--- src/rtl/pc_ctrl_pkg.sv ---
// Shared types and constants for the program-counter / fetch sequencer.
package pc_ctrl_pkg;

    typedef enum logic [1:0] {
        IDLE  = 2'd0,
        FETCH = 2'd1,
        FLUSH = 2'd2,
        HALT  = 2'd3
    } pc_state_t;

    localparam int unsigned FLUSH_CNT_W    = 3;
    localparam int unsigned REDIRECT_CNT_W = 16;

    // The timer counts down to zero, so a depth of D is loaded as D-1.
    function automatic logic [FLUSH_CNT_W-1:0] flush_load_val(
        input logic [FLUSH_CNT_W-1:0] depth
    );
        return depth - 1'b1;
    endfunction

endpackage

--- src/rtl/pc_ctrl_flush_timer.sv ---
// Squash-window timer: holds busy for `depth` cycles after a load pulse.
module flush_timer
    import pc_ctrl_pkg::*;
(
    input  logic                   clk,
    input  logic                   rst_n,
    input  logic                   load,
    input  logic [FLUSH_CNT_W-1:0] depth,
    output logic                   busy,
    output logic                   done
);

    logic [FLUSH_CNT_W-1:0] cnt_q, cnt_d;
    logic                   busy_q, busy_d;

    always_comb begin
        cnt_d  = cnt_q;
        busy_d = busy_q;
        if (load) begin
            cnt_d  = flush_load_val(depth);
            busy_d = 1'b1;
        end else if (busy_q) begin
            if (cnt_q == '0) begin
                busy_d = 1'b0;
            end else begin
                cnt_d = cnt_q - 1'b1;
            end
        end
    end

    always_ff @(posedge clk or negedge rst_n) begin
        if (!rst_n) begin
            cnt_q  <= '0;
            busy_q <= 1'b0;
        end else begin
            cnt_q  <= cnt_d;
            busy_q <= busy_d;
        end
    end

    assign busy = busy_q;
    // Last cycle of the window: the owner returns to fetching on the next edge.
    assign done = busy_q && (cnt_q == '0);

endmodule

--- src/rtl/pc_ctrl.sv ---
// PC and fetch sequencer with taken-branch redirect and fixed-length squash window.
// Optional redirect counter output when PC_CTRL_PERF_EN is defined.
module pc_ctrl
    import pc_ctrl_pkg::*;
#(
    parameter int unsigned       ADDR_W      = 16,
    parameter logic [ADDR_W-1:0] RESET_PC    = 16'h0000,
    parameter int unsigned       FLUSH_DEPTH = 2
) (
    input  logic              clk,
    input  logic              rst_n,
    output logic              imem_req,
    output logic [ADDR_W-1:0] imem_addr,
    input  logic              imem_ack,
    input  logic              stall,
    input  logic              halt,
    input  logic              jmp_true,
    input  logic [ADDR_W-1:0] jmp_target,
    output logic              if_valid,
    output logic [ADDR_W-1:0] if_pc,
    output logic              flush,
    output logic              halted
`ifdef PC_CTRL_PERF_EN
    ,
    output logic [REDIRECT_CNT_W-1:0] redirect_cnt
`endif
);

    localparam logic [FLUSH_CNT_W-1:0] FlushDepth = FLUSH_DEPTH[FLUSH_CNT_W-1:0];
    localparam logic [ADDR_W-1:0]      PcOne      = ADDR_W'(1);

    pc_state_t         state_q, state_d;
    logic [ADDR_W-1:0] pc_q, pc_d;
    logic              if_valid_q, if_valid_d;
    logic [ADDR_W-1:0] if_pc_q, if_pc_d;
    logic              halted_q, halted_d;

    logic              flush_load;
    logic              flush_busy;
    logic              flush_done;
    logic              fetch_acc;
    logic              redirect;

    flush_timer u_flush_timer (
        .clk   (clk),
        .rst_n (rst_n),
        .load  (flush_load),
        .depth (FlushDepth),
        .busy  (flush_busy),
        .done  (flush_done)
    );

    assign imem_req  = (state_q == FETCH) && !stall;
    assign imem_addr = pc_q;
    assign fetch_acc = imem_req && imem_ack;

    always_comb begin
        state_d    = state_q;
        pc_d       = pc_q;
        if_valid_d = 1'b0;
        if_pc_d    = if_pc_q;
        flush_load = 1'b0;
        redirect   = 1'b0;
        unique case (state_q)
            IDLE: begin
                state_d = FETCH;
            end
            FETCH: begin
                // Redirect beats halt and fetch; a same-cycle ack is dropped.
                if (jmp_true) begin
                    pc_d       = jmp_target;
                    state_d    = FLUSH;
                    flush_load = 1'b1;
                    redirect   = 1'b1;
                end else if (halt) begin
                    state_d = HALT;
                end else if (fetch_acc) begin
                    pc_d       = pc_q + PcOne;
                    if_valid_d = 1'b1;
                    if_pc_d    = pc_q;
                end
            end
            FLUSH: begin
                if (flush_busy && flush_done) begin
                    state_d = FETCH;
                end
            end
            HALT: begin
                state_d = HALT;
            end
            default: begin
                state_d = IDLE;
            end
        endcase
        halted_d = (state_d == HALT);
    end

    always_ff @(posedge clk or negedge rst_n) begin
        if (!rst_n) begin
            state_q    <= IDLE;
            pc_q       <= RESET_PC;
            if_valid_q <= 1'b0;
            if_pc_q    <= RESET_PC;
            halted_q   <= 1'b0;
        end else begin
            state_q    <= state_d;
            pc_q       <= pc_d;
            if_valid_q <= if_valid_d;
            if_pc_q    <= if_pc_d;
            halted_q   <= halted_d;
        end
    end

    assign if_valid = if_valid_q;
    assign if_pc    = if_pc_q;
    assign flush    = flush_busy;
    assign halted   = halted_q;

`ifdef PC_CTRL_PERF_EN
    logic [REDIRECT_CNT_W-1:0] redirect_cnt_q, redirect_cnt_d;

    always_comb begin
        redirect_cnt_d = redirect_cnt_q;
        if (redirect && (redirect_cnt_q != {REDIRECT_CNT_W{1'b1}})) begin
            redirect_cnt_d = redirect_cnt_q + 1'b1;
        end
    end

    always_ff @(posedge clk or negedge rst_n) begin
        if (!rst_n) begin
            redirect_cnt_q <= '0;
        end else begin
            redirect_cnt_q <= redirect_cnt_d;
        end
    end

    assign redirect_cnt = redirect_cnt_q;
`else
    logic unused_redirect;
    assign unused_redirect = redirect;
`endif

endmodule
--- config.mk ---
export PLATFORM = ihp-sg13g2
export DESIGN_NAME = pc_ctrl
export DESIGN_NICKNAME = d
export VERILOG_FILES = /design/src/rtl/pc_ctrl_pkg.sv /design/src/rtl/pc_ctrl_flush_timer.sv /design/src/rtl/pc_ctrl.sv
export SDC_FILE = /design/constraint.sdc
export NUM_CORES = 1
export LEC_CHECK = 0
export ABC_CLOCK_PERIOD_IN_PS = 1200
export BUFFER_PORTS_ARGS = -buffer_cell sg13g2_buf_2
export CORE_UTILIZATION = 54
export DETAILED_ROUTE_END_ITERATION = 6
export PLACE_DENSITY = 0.83
export SYNTH_ARGS = -nofsm -noshare
export SYNTH_HDL_FRONTEND = slang
export SYNTH_HIERARCHICAL = 1
export SYNTH_SLANG_ARGS = --single-unit
--- constraint.sdc ---
create_clock -name clk -period 1.2 [get_ports clk]
set_input_delay 0.24 -clock clk [delete_from_list [all_inputs] [get_ports clk]]
set_output_delay 0.24 -clock clk [all_outputs]
set_load 0.02 [all_outputs]
Yosys cells after proc, flatten, opt, wreduce, memory -nomap -nowiden
Cells that the tools add are included.
{"block": "totals", "reg_bits": 40, "inputBits": 22, "output_inout_bits": 36, "word_cells": 48}
{"block": "classes", "addsub": 2, "n_eq_ne": 6, "mux": 19, "n_bitwise": 2, "reduce_logical": 12}
{"cell": "$mux 16", "count": 3}
{"cell": "$add 16x1->16 const B", "count": 1}
{"cell": "$mux 1", "count": 9}
{"cell": "$mux 3", "count": 3}
{"cell": "$pmux 2 s4", "count": 1}
{"cell": "$eq 2x2->1 const B", "count": 3}
{"cell": "$mux 2", "count": 3}
{"cell": "$logic_and 1x1->1", "count": 4}
{"cell": "$reduce_and 4->1", "count": 1}
{"cell": "$reduce_bool 2->1", "count": 2}
{"cell": "$logic_not 3->1", "count": 1}
{"cell": "$reduce_and 3->1", "count": 1}
{"cell": "$sub 3x1->3 const B", "count": 1}
{"cell": "$eq 2x1->1 const B", "count": 1}
{"cell": "$logic_not 2->1", "count": 1}
{"cell": "$ne 2x1->1 const B", "count": 1}
{"cell": "$ne 2x2->1 const B", "count": 1}
{"cell": "$not 1->1", "count": 2}
{"cell": "$reduce_and 2->1", "count": 1}
{"cell": "$logic_not 1->1", "count": 1}

Depth between registers and ports, before layout
Gate-level depths: netlist of run 1.
{"block": "depth", "word_depth": 7, "ltp_mapped": 7, "mapped_depth_nobuf": 4}

Hierarchy
Netlist of run 1, hierarchy kept.
{"mod": "pc_ctrl", "instances": 1, "cells_each": 217, "area_per_inst_um2": 3508.8, "seq_area_each_um2": 1763.6}
{"mod": "flush_timer", "instances": 1, "cells_each": 24, "area_per_inst_um2": 395.5, "seq_area_each_um2": 196.0}

Least setup slack after synthesis of run 1
OpenSTA, ideal clock, no wires.
{"block": "synth_path", "kind": "register -> register", "start": "register pc_q[6] (netlist: imem_addr[6])", "end": "register pc_q[12] (netlist: imem_addr[12])", "setup_ps": 118, "arrival_ps": 988, "t_required_ps": 1082, "setup_slack_ps": 94, "stages_incl_launch_ff": 6, "n_path_buf": 1, "synth_period_minus_slack_ps": 1106, "cell_sequence": "dfrbpq_1 nand4_1 buf_4 nor4_2 a21o_1 and3_1"}
{"block": "synth_via", "elab_chain_cells": 4}
{"item": "start, declared", "line_no": "pc_ctrl.sv:33", "source": "logic [ADDR_W-1:0] pc_q, pc_d;"}
{"item": "start signal, assigned", "line_no": "pc_ctrl.sv:107", "source": "pc_q <= pc_d;"}
{"item": "$add 16x1->16", "line_no": "pc_ctrl.sv:78", "source": "pc_d = pc_q + PcOne;"}
{"item": "$mux 16", "line_no": "pc_ctrl.sv:77", "source": "end else if (fetch_acc) begin"}
{"item": "$mux 16", "line_no": "pc_ctrl.sv:75", "source": "end else if (halt) begin"}
{"item": "$mux 16", "line_no": "pc_ctrl.sv:70", "source": "if (jmp_true) begin"}
Every way passes these cells. The select of a mux whose other input is x is not followed.
A chain may end at the register's enable or synchronous reset.

Worst setup path after layout of run 1
{"block": "layout_path", "start": "register pc_q[2] (netlist: imem_addr[2])", "end": "register pc_q[9] (netlist: imem_addr[9])"}
Same word-level chain as after synthesis.

==> impl_metrics.yaml, run 1 <==
status:
  status: "complete, no violations"
synth:
  synth_comb_area_leader: "simple AND/OR/NAND/NOR gates"
  synth_top_area_cell: "dfrbpq_1"
  yosys_warnings: 4
  synth_area_per_cell_um2: 16.2
  syn_inst: 241
  synth_cell_type_count: 30
  synth-seq-cells: 40
  synth.area.top_cells: "dfrbpq_1, o21ai_1, mux2_1"
  synth-xor-area-share_pct: 0.372
  synth_compound_area_share_pct: 12.4
  synthDominantCellAreaShare_pct: 50.2
  synth_area_mm2: 0.00390
  synthFlopType: "dfrbpq_1"
  yosys.area_share.simple_pct: 26.7
  seq_area_frac_synth_pct: 50.2
  synthMuxAreaShare_pct: 4.65
drt:
  drt-total-wl_um: 8110
  drt_iter0_markers: 143
  dr_total_vias: 2027
  wire_per_inst_um: 23.8
  dr.pass1.iters: 4
  wl_metal4_um: 239
  wl_metal3_um: 3480
  route.detailed.drc: 0
  drt-metal2-wl_um: 4390
  antenna_left: 0
  via_per_inst: 5.96
timing:
  final-setup-viol-count: 0
  holdWs_ns: 0.215
  final-max-slew-violation-count: 0
  tightest_slew_ns: 0.219
  max_slew_margin_pct: 91.3
  hold_viol_final: 0
  setup_tns_ns: 0
  fin_crit_sh_pct: 94.2
  max_freq_mhz: 884
  rsz0062_at_grt: "no"
  fin_worst_skew_ns: 0.00461
  period_needed_ns: 1.13
  finalWorstSetupSlack_ns: 0.0691
  drv_fanout: 0
power_and_ir_drop:
  power_per_cell_area_mw_per_mm2: 630
  total_power_mw: 3.04
  vdd_ir_drop_max_v: 0.00803
  leakage_nw: 163
die:
  initial_core_util_pct: 55.6
  core_area_mm2: 0.00703
  die_h_um: 120
  dieArea_mm2: 0.0144
  tap_cells: 0
  pin_count: 58
  die_w_um: 120
  row_count: 22
hold_path:
  min-delay-path-class: "input port to async pin"
setup_path:
  arrival_ns: 1.21
  critPathKind: "register to register"
  worstPathMaxFanout: 7
  worst_ep_required_time_ns: 1.28
  startpoint_type: "register"
  crit_path_end_kind: "register"
placed_design:
  routabilityCongestion: 0.501
  dp_hpwl_um: 6590
  dp.cells: 331
  portBuffers: 57
  dp_slack_ns: 0.0579
clock_network:
  ctsLongestPathBuffers: 2
  cts.sinks: 40
  cts_resized: 0
  htreeDepth: 3
  numCtsBuffers: 9
  cts-root-buf: "buf_4"
  postCtsSetupRepairBufs: 0
  cts_hold_buf: 0
  cts_tree: "built"
  worstSkewPairLatency_ns: 0.22
  clkTransAtPathRegs_ns: 0.04
global_routing:
  grtUsageTotal_pct: 8.08
  first_global_vias: 2078
  globalRouteOverflowTotal: 0
  antenna_found_initial: 0
  grt_max_degree: 9
  grt_pass1_wl_um: 13000
final_layout:
  multi_input_area_mm2: 0.00173
  layout-drive-gt1-share_pct: 24.1
  regArea_mm2: 0.00196
  fin_cells: 340
  num-nets-final: 364
  area_growth_pct: 23.6
  antenna_cells: 0
  nFillCells: 351
flow_run:
  maxCapViolCount: 0
[power breakdown]
group | internal (mW) | switching (mW)
clock network | 0.274 | 0.273
logic | 0.201 | 0.305
registers | 1.94 | 0.0474
[per-stage QoR]
stage,cell area (um^2),utilization [%]
global placement,4680,66.7
finish,4820,68.7
CTS,4820,68.5
floorplan,3930,-
global route,4820,68.7
detailed placement,4680,66.7
[path summary, 6_finish.rpt]
kind / from / slack, ns / endpoint / cells after the start
hold reg to reg: if_pc[12]$_DFFE_PN0P_ / 0.29 / if_pc[12]$_DFFE_PN0P_ / 2
setup reg to reg: imem_addr[2]$_DFFE_PN0P_ / 0.07 / imem_addr[9]$_DFFE_PN0P_ / 6
min in group clk: jmp_target[8] / 0.23 / imem_addr[8]$_DFFE_PN0P_ / 3
hold / removal: rst_n / 0.21 / imem_addr[15]$_DFFE_PN0P_ / 1
max in group asynchronous: rst_n / 0.61 / if_pc[9]$_DFFE_PN0P_ / 3
setup / recovery: imem_addr[2]$_DFFE_PN0P_ / 0.07 / imem_addr[9]$_DFFE_PN0P_ / 6
[worst max-delay path: stages, from the launching register on]
cell and delay [ns]:
dfrbpq_1 0.19, nand3_1 0.17, buf_2 0.16, buf_1 0.11
or4_1 0.19, o21ai_1 0.06, a221oi_1 0.12
[layout make-up]
type,count,share of cell area [%]
sequential,40,40.6
multi-input combinational,170,35.9
tie,6,0.903
inverter,14,1.58
timing repair buffer,101,18.3
clock buffer,9,2.71
[cell usage after synthesis (7+ instances only)]
library cell,n
a21oi_1,9
buf_1,9
dfrbpq_1,40
mux2_1,10
nand4_1,9
nor3_1,11
o21ai_1,22
nand2_1,24
nand2b_1,13
a221oi_1,7
inv_1,14
nand3_1,14
nor2_1,14
[sequential cells by signal, summed over array words and instances, names as in the netlist]
signal               cells
if_pc                   16
if_valid                 1
imem_addr               16
halted                   1
u_flush_timer/busy       1
state_q                  2
u_flush_timer/cnt_q      3
[kinds of logic (layout without fill, tap and decap cells)]
| logic type | after synthesis | after routing |
|---|---|---|
| buffers and inverters | 29 | 124 |
| DFF | 40 | 40 |
| AOI/OAI and AO/OA | 47 | 47 |
| xor gates and xnor gates | 1 | 1 |
| muxes | 10 | 10 |
| other | 2 | 6 |
| and+or+nand+nor | 112 | 112 |
[per-layer routing]
metal	up-vias	GRT usage (%)	share of wire [%]
Metal1	1078	-	-
Metal2	907	21.1	54
Metal3	42	12.2	43
Metal4	0	0.0333	2.9
Metal5	-	0	0
[cells in the final DEF (no fill, tap or decap), types with 7 or more instances in the layout]
| cell type | n |
|---|---|
| nand2_1 | 24 |
| nor2_1 | 14 |
| o21ai_1 | 22 |
| dfrbpq_1 | 40 |
| a221oi_1 | 7 |
| buf_1 | 32 |
| nand2b_1 | 13 |
| nand3_1 | 14 |
| buf_4 | 11 |
| inv_1 | 14 |
| buf_2 | 66 |
| nand4_1 | 9 |
| mux2_1 | 10 |
| nor3_1 | 10 |
| a21oi_1 | 9 |
No activity file was read; power rests on OpenSTA's default activity.
==> run 2: changes to the inputs <==
--- a/config.mk
+++ b/config.mk
@@ -6,10 +6,11 @@
 export NUM_CORES = 1
 export LEC_CHECK = 0
 export ABC_CLOCK_PERIOD_IN_PS = 1200
-export BUFFER_PORTS_ARGS = -buffer_cell sg13g2_buf_2
-export CORE_UTILIZATION = 54
+export CORE_UTILIZATION = 59
 export DETAILED_ROUTE_END_ITERATION = 6
-export PLACE_DENSITY = 0.83
+export DONT_BUFFER_PORTS = 1
+export PLACE_DENSITY = 0.79
+export RECOVER_POWER = 25
 export SYNTH_ARGS = -nofsm -noshare
 export SYNTH_HDL_FRONTEND = slang
 export SYNTH_HIERARCHICAL = 1
==> impl_metrics.yaml, run 2 (synthesis results as in run 1) <==
drt:
  wire_per_inst_um: 27.7
  drt_iter0_markers: 135
  drt-total-wl_um: 7550
  route.detailed.drc: 0
  antenna_left: 0
  dr_total_vias: 1846
  via_per_inst: 6.76
  dr.pass1.iters: 4
setup_path:
  rr_startpoint: "imem_addr[3]$_DFFE_PN0P_"
  worst_ep_required_time_ns: 0.96
  arrival_ns: 0.86
  rr_worst_depth: 5
  critPathKind: "register to output pin"
  r2r_setup_slack_ns: 0.11
  worstPathMaxFanout: 7
  crit_path_end_kind: "output pin"
  startpoint_type: "register"
  r2r-end: "imem_addr[8]$_DFFE_PN0P_"
timing:
  holdWs_ns: 0.111
  hold_viol_final: 0
  drv_fanout: 0
  final-max-slew-violation-count: 0
  setup_tns_ns: 0
  max_freq_mhz: 912
  final-setup-viol-count: 0
  period_needed_ns: 1.10
  rsz0062_at_grt: "no"
  max_slew_margin_pct: 91.1
  tightest_slew_ns: 0.223
  fin_worst_skew_ns: 0.00459
  fin_crit_sh_pct: 91.4
final_layout:
  layout_commonest_cell: "dfrbpq_1"
  num-nets-final: 297
  layout-drive-gt1-share_pct: 6.96
  antenna_cells: 0
  final_cell_mix: "dfrbpq_1, buf_1, nand2_1"
  area_growth_pct: 7.53
flow_run:
  maxCapViolCount: 0
die:
  tap_cells: 0
  die_w_um: 116
  pin_count: 58
  row_count: 21
  core_area_mm2: 0.00640
  die_h_um: 116
  initial_core_util_pct: 61.0
  dieArea_mm2: 0.0135
placed_design:
  routabilityCongestion: 0.510
  dp_hpwl_um: 5790
  portBuffers: 0
clock_network:
  clkTransAtPathRegs_ns: 0.04
  ctsLongestPathBuffers: 2
  cts_tree: "built"
  cts_resized: 0
  postCtsSetupRepairBufs: 0
  cts-root-buf: "buf_4"
  cts.sinks: 40
  htreeDepth: 3
  cts_hold_buf: 0
  worstSkewPairLatency_ns: 0.22
  numCtsBuffers: 9
power_and_ir_drop:
  power_per_cell_area_mw_per_mm2: 699
  vdd_ir_drop_max_v: 0.00548
  switching_share_pct: 20.0
  clkPwrFrac_pct: 19.2
  pwr-share-seq_pct: 68.7
  p_comb_share_pct: 12.1
  intPower_mw: 2.35
  netSwitchingPower_mw: 0.586
  leakage_nw: 156
global_routing:
  grt_max_degree: 41
  grt_pass1_wl_um: 11900
  globalRouteOverflowTotal: 0
  antenna_found_initial: 0
  first_global_vias: 1794
  grtUsageTotal_pct: 7.91
status:
  status: "complete, no violations"
hold_path:
  min-delay-path-class: "input port to async pin"
[run 2: per-stage QoR]
stage	power, mW	setup WS, ns	cell area [um^2]	util, %	instances
finish	2.94	0.104	4200	65.6	273
global placement	2.38	0.111	4060	63.5	264
detailed placement	2.39	0.0804	4060	63.5	264
global route	3.04	0.0175	4200	65.6	273
CTS	2.95	0.0756	4190	65.5	273
floorplan	2.29	0.0942	3930	-	245
[run 2: metal layers]
metal	global-route usage, %	wire length (um)
Metal2	20.3	3870
Metal3	12.4	3530
Metal4	0	152
Metal5	0	0
[run 2: worst max-delay path: stages, from the launching register on]
cell and delay [ns]:
dfrbpq_1 0.21, nand2b_1 0.20, nor2_1 0.23
[run 2: power groups by stage]
stage | Combinational [mW] | Clock [mW] | Sequential (mW)
floorplan | 0.219 | 0 | 2.07
global placement | 0.340 | 0 | 2.04
detailed placement | 0.351 | 0 | 2.04
CTS | 0.352 | 0.576 | 2.02
global route | 0.392 | 0.620 | 2.03
finish | 0.355 | 0.564 | 2.02
[run 2: final cells by class]
type                    instances  area (um^2)
fillers                       319         2200
tie cells                       6         43.5
inverters                      14         76.2
repair buffers                 34          265
flip-flops and latches         40         1960
multi-input cells             170         1720
clock buffers                   9          131
[run 2: worst max-delay path by stage]
| stage | cells after the start | endpoint | start | slack (ns) |
|---|---|---|---|---|
| detailed placement | 5 | imem_addr[8]$_DFFE_PN0P_ | stall | 0.08 |
| global route | 2 | imem_req | state_q[1]$_DFF_PN0_ | 0.02 |
| CTS | 5 | imem_addr[8]$_DFFE_PN0P_ | imem_addr[3]$_DFFE_PN0P_ | 0.08 |
| global placement | 5 | imem_addr[14]$_DFFE_PN0P_ | imem_addr[6]$_DFFE_PN0P_ | 0.11 |
| floorplan | 5 | imem_addr[12]$_DFFE_PN0P_ | imem_addr[6]$_DFFE_PN0P_ | 0.09 |
| finish | 2 | imem_req | state_q[1]$_DFF_PN0_ | 0.10 |
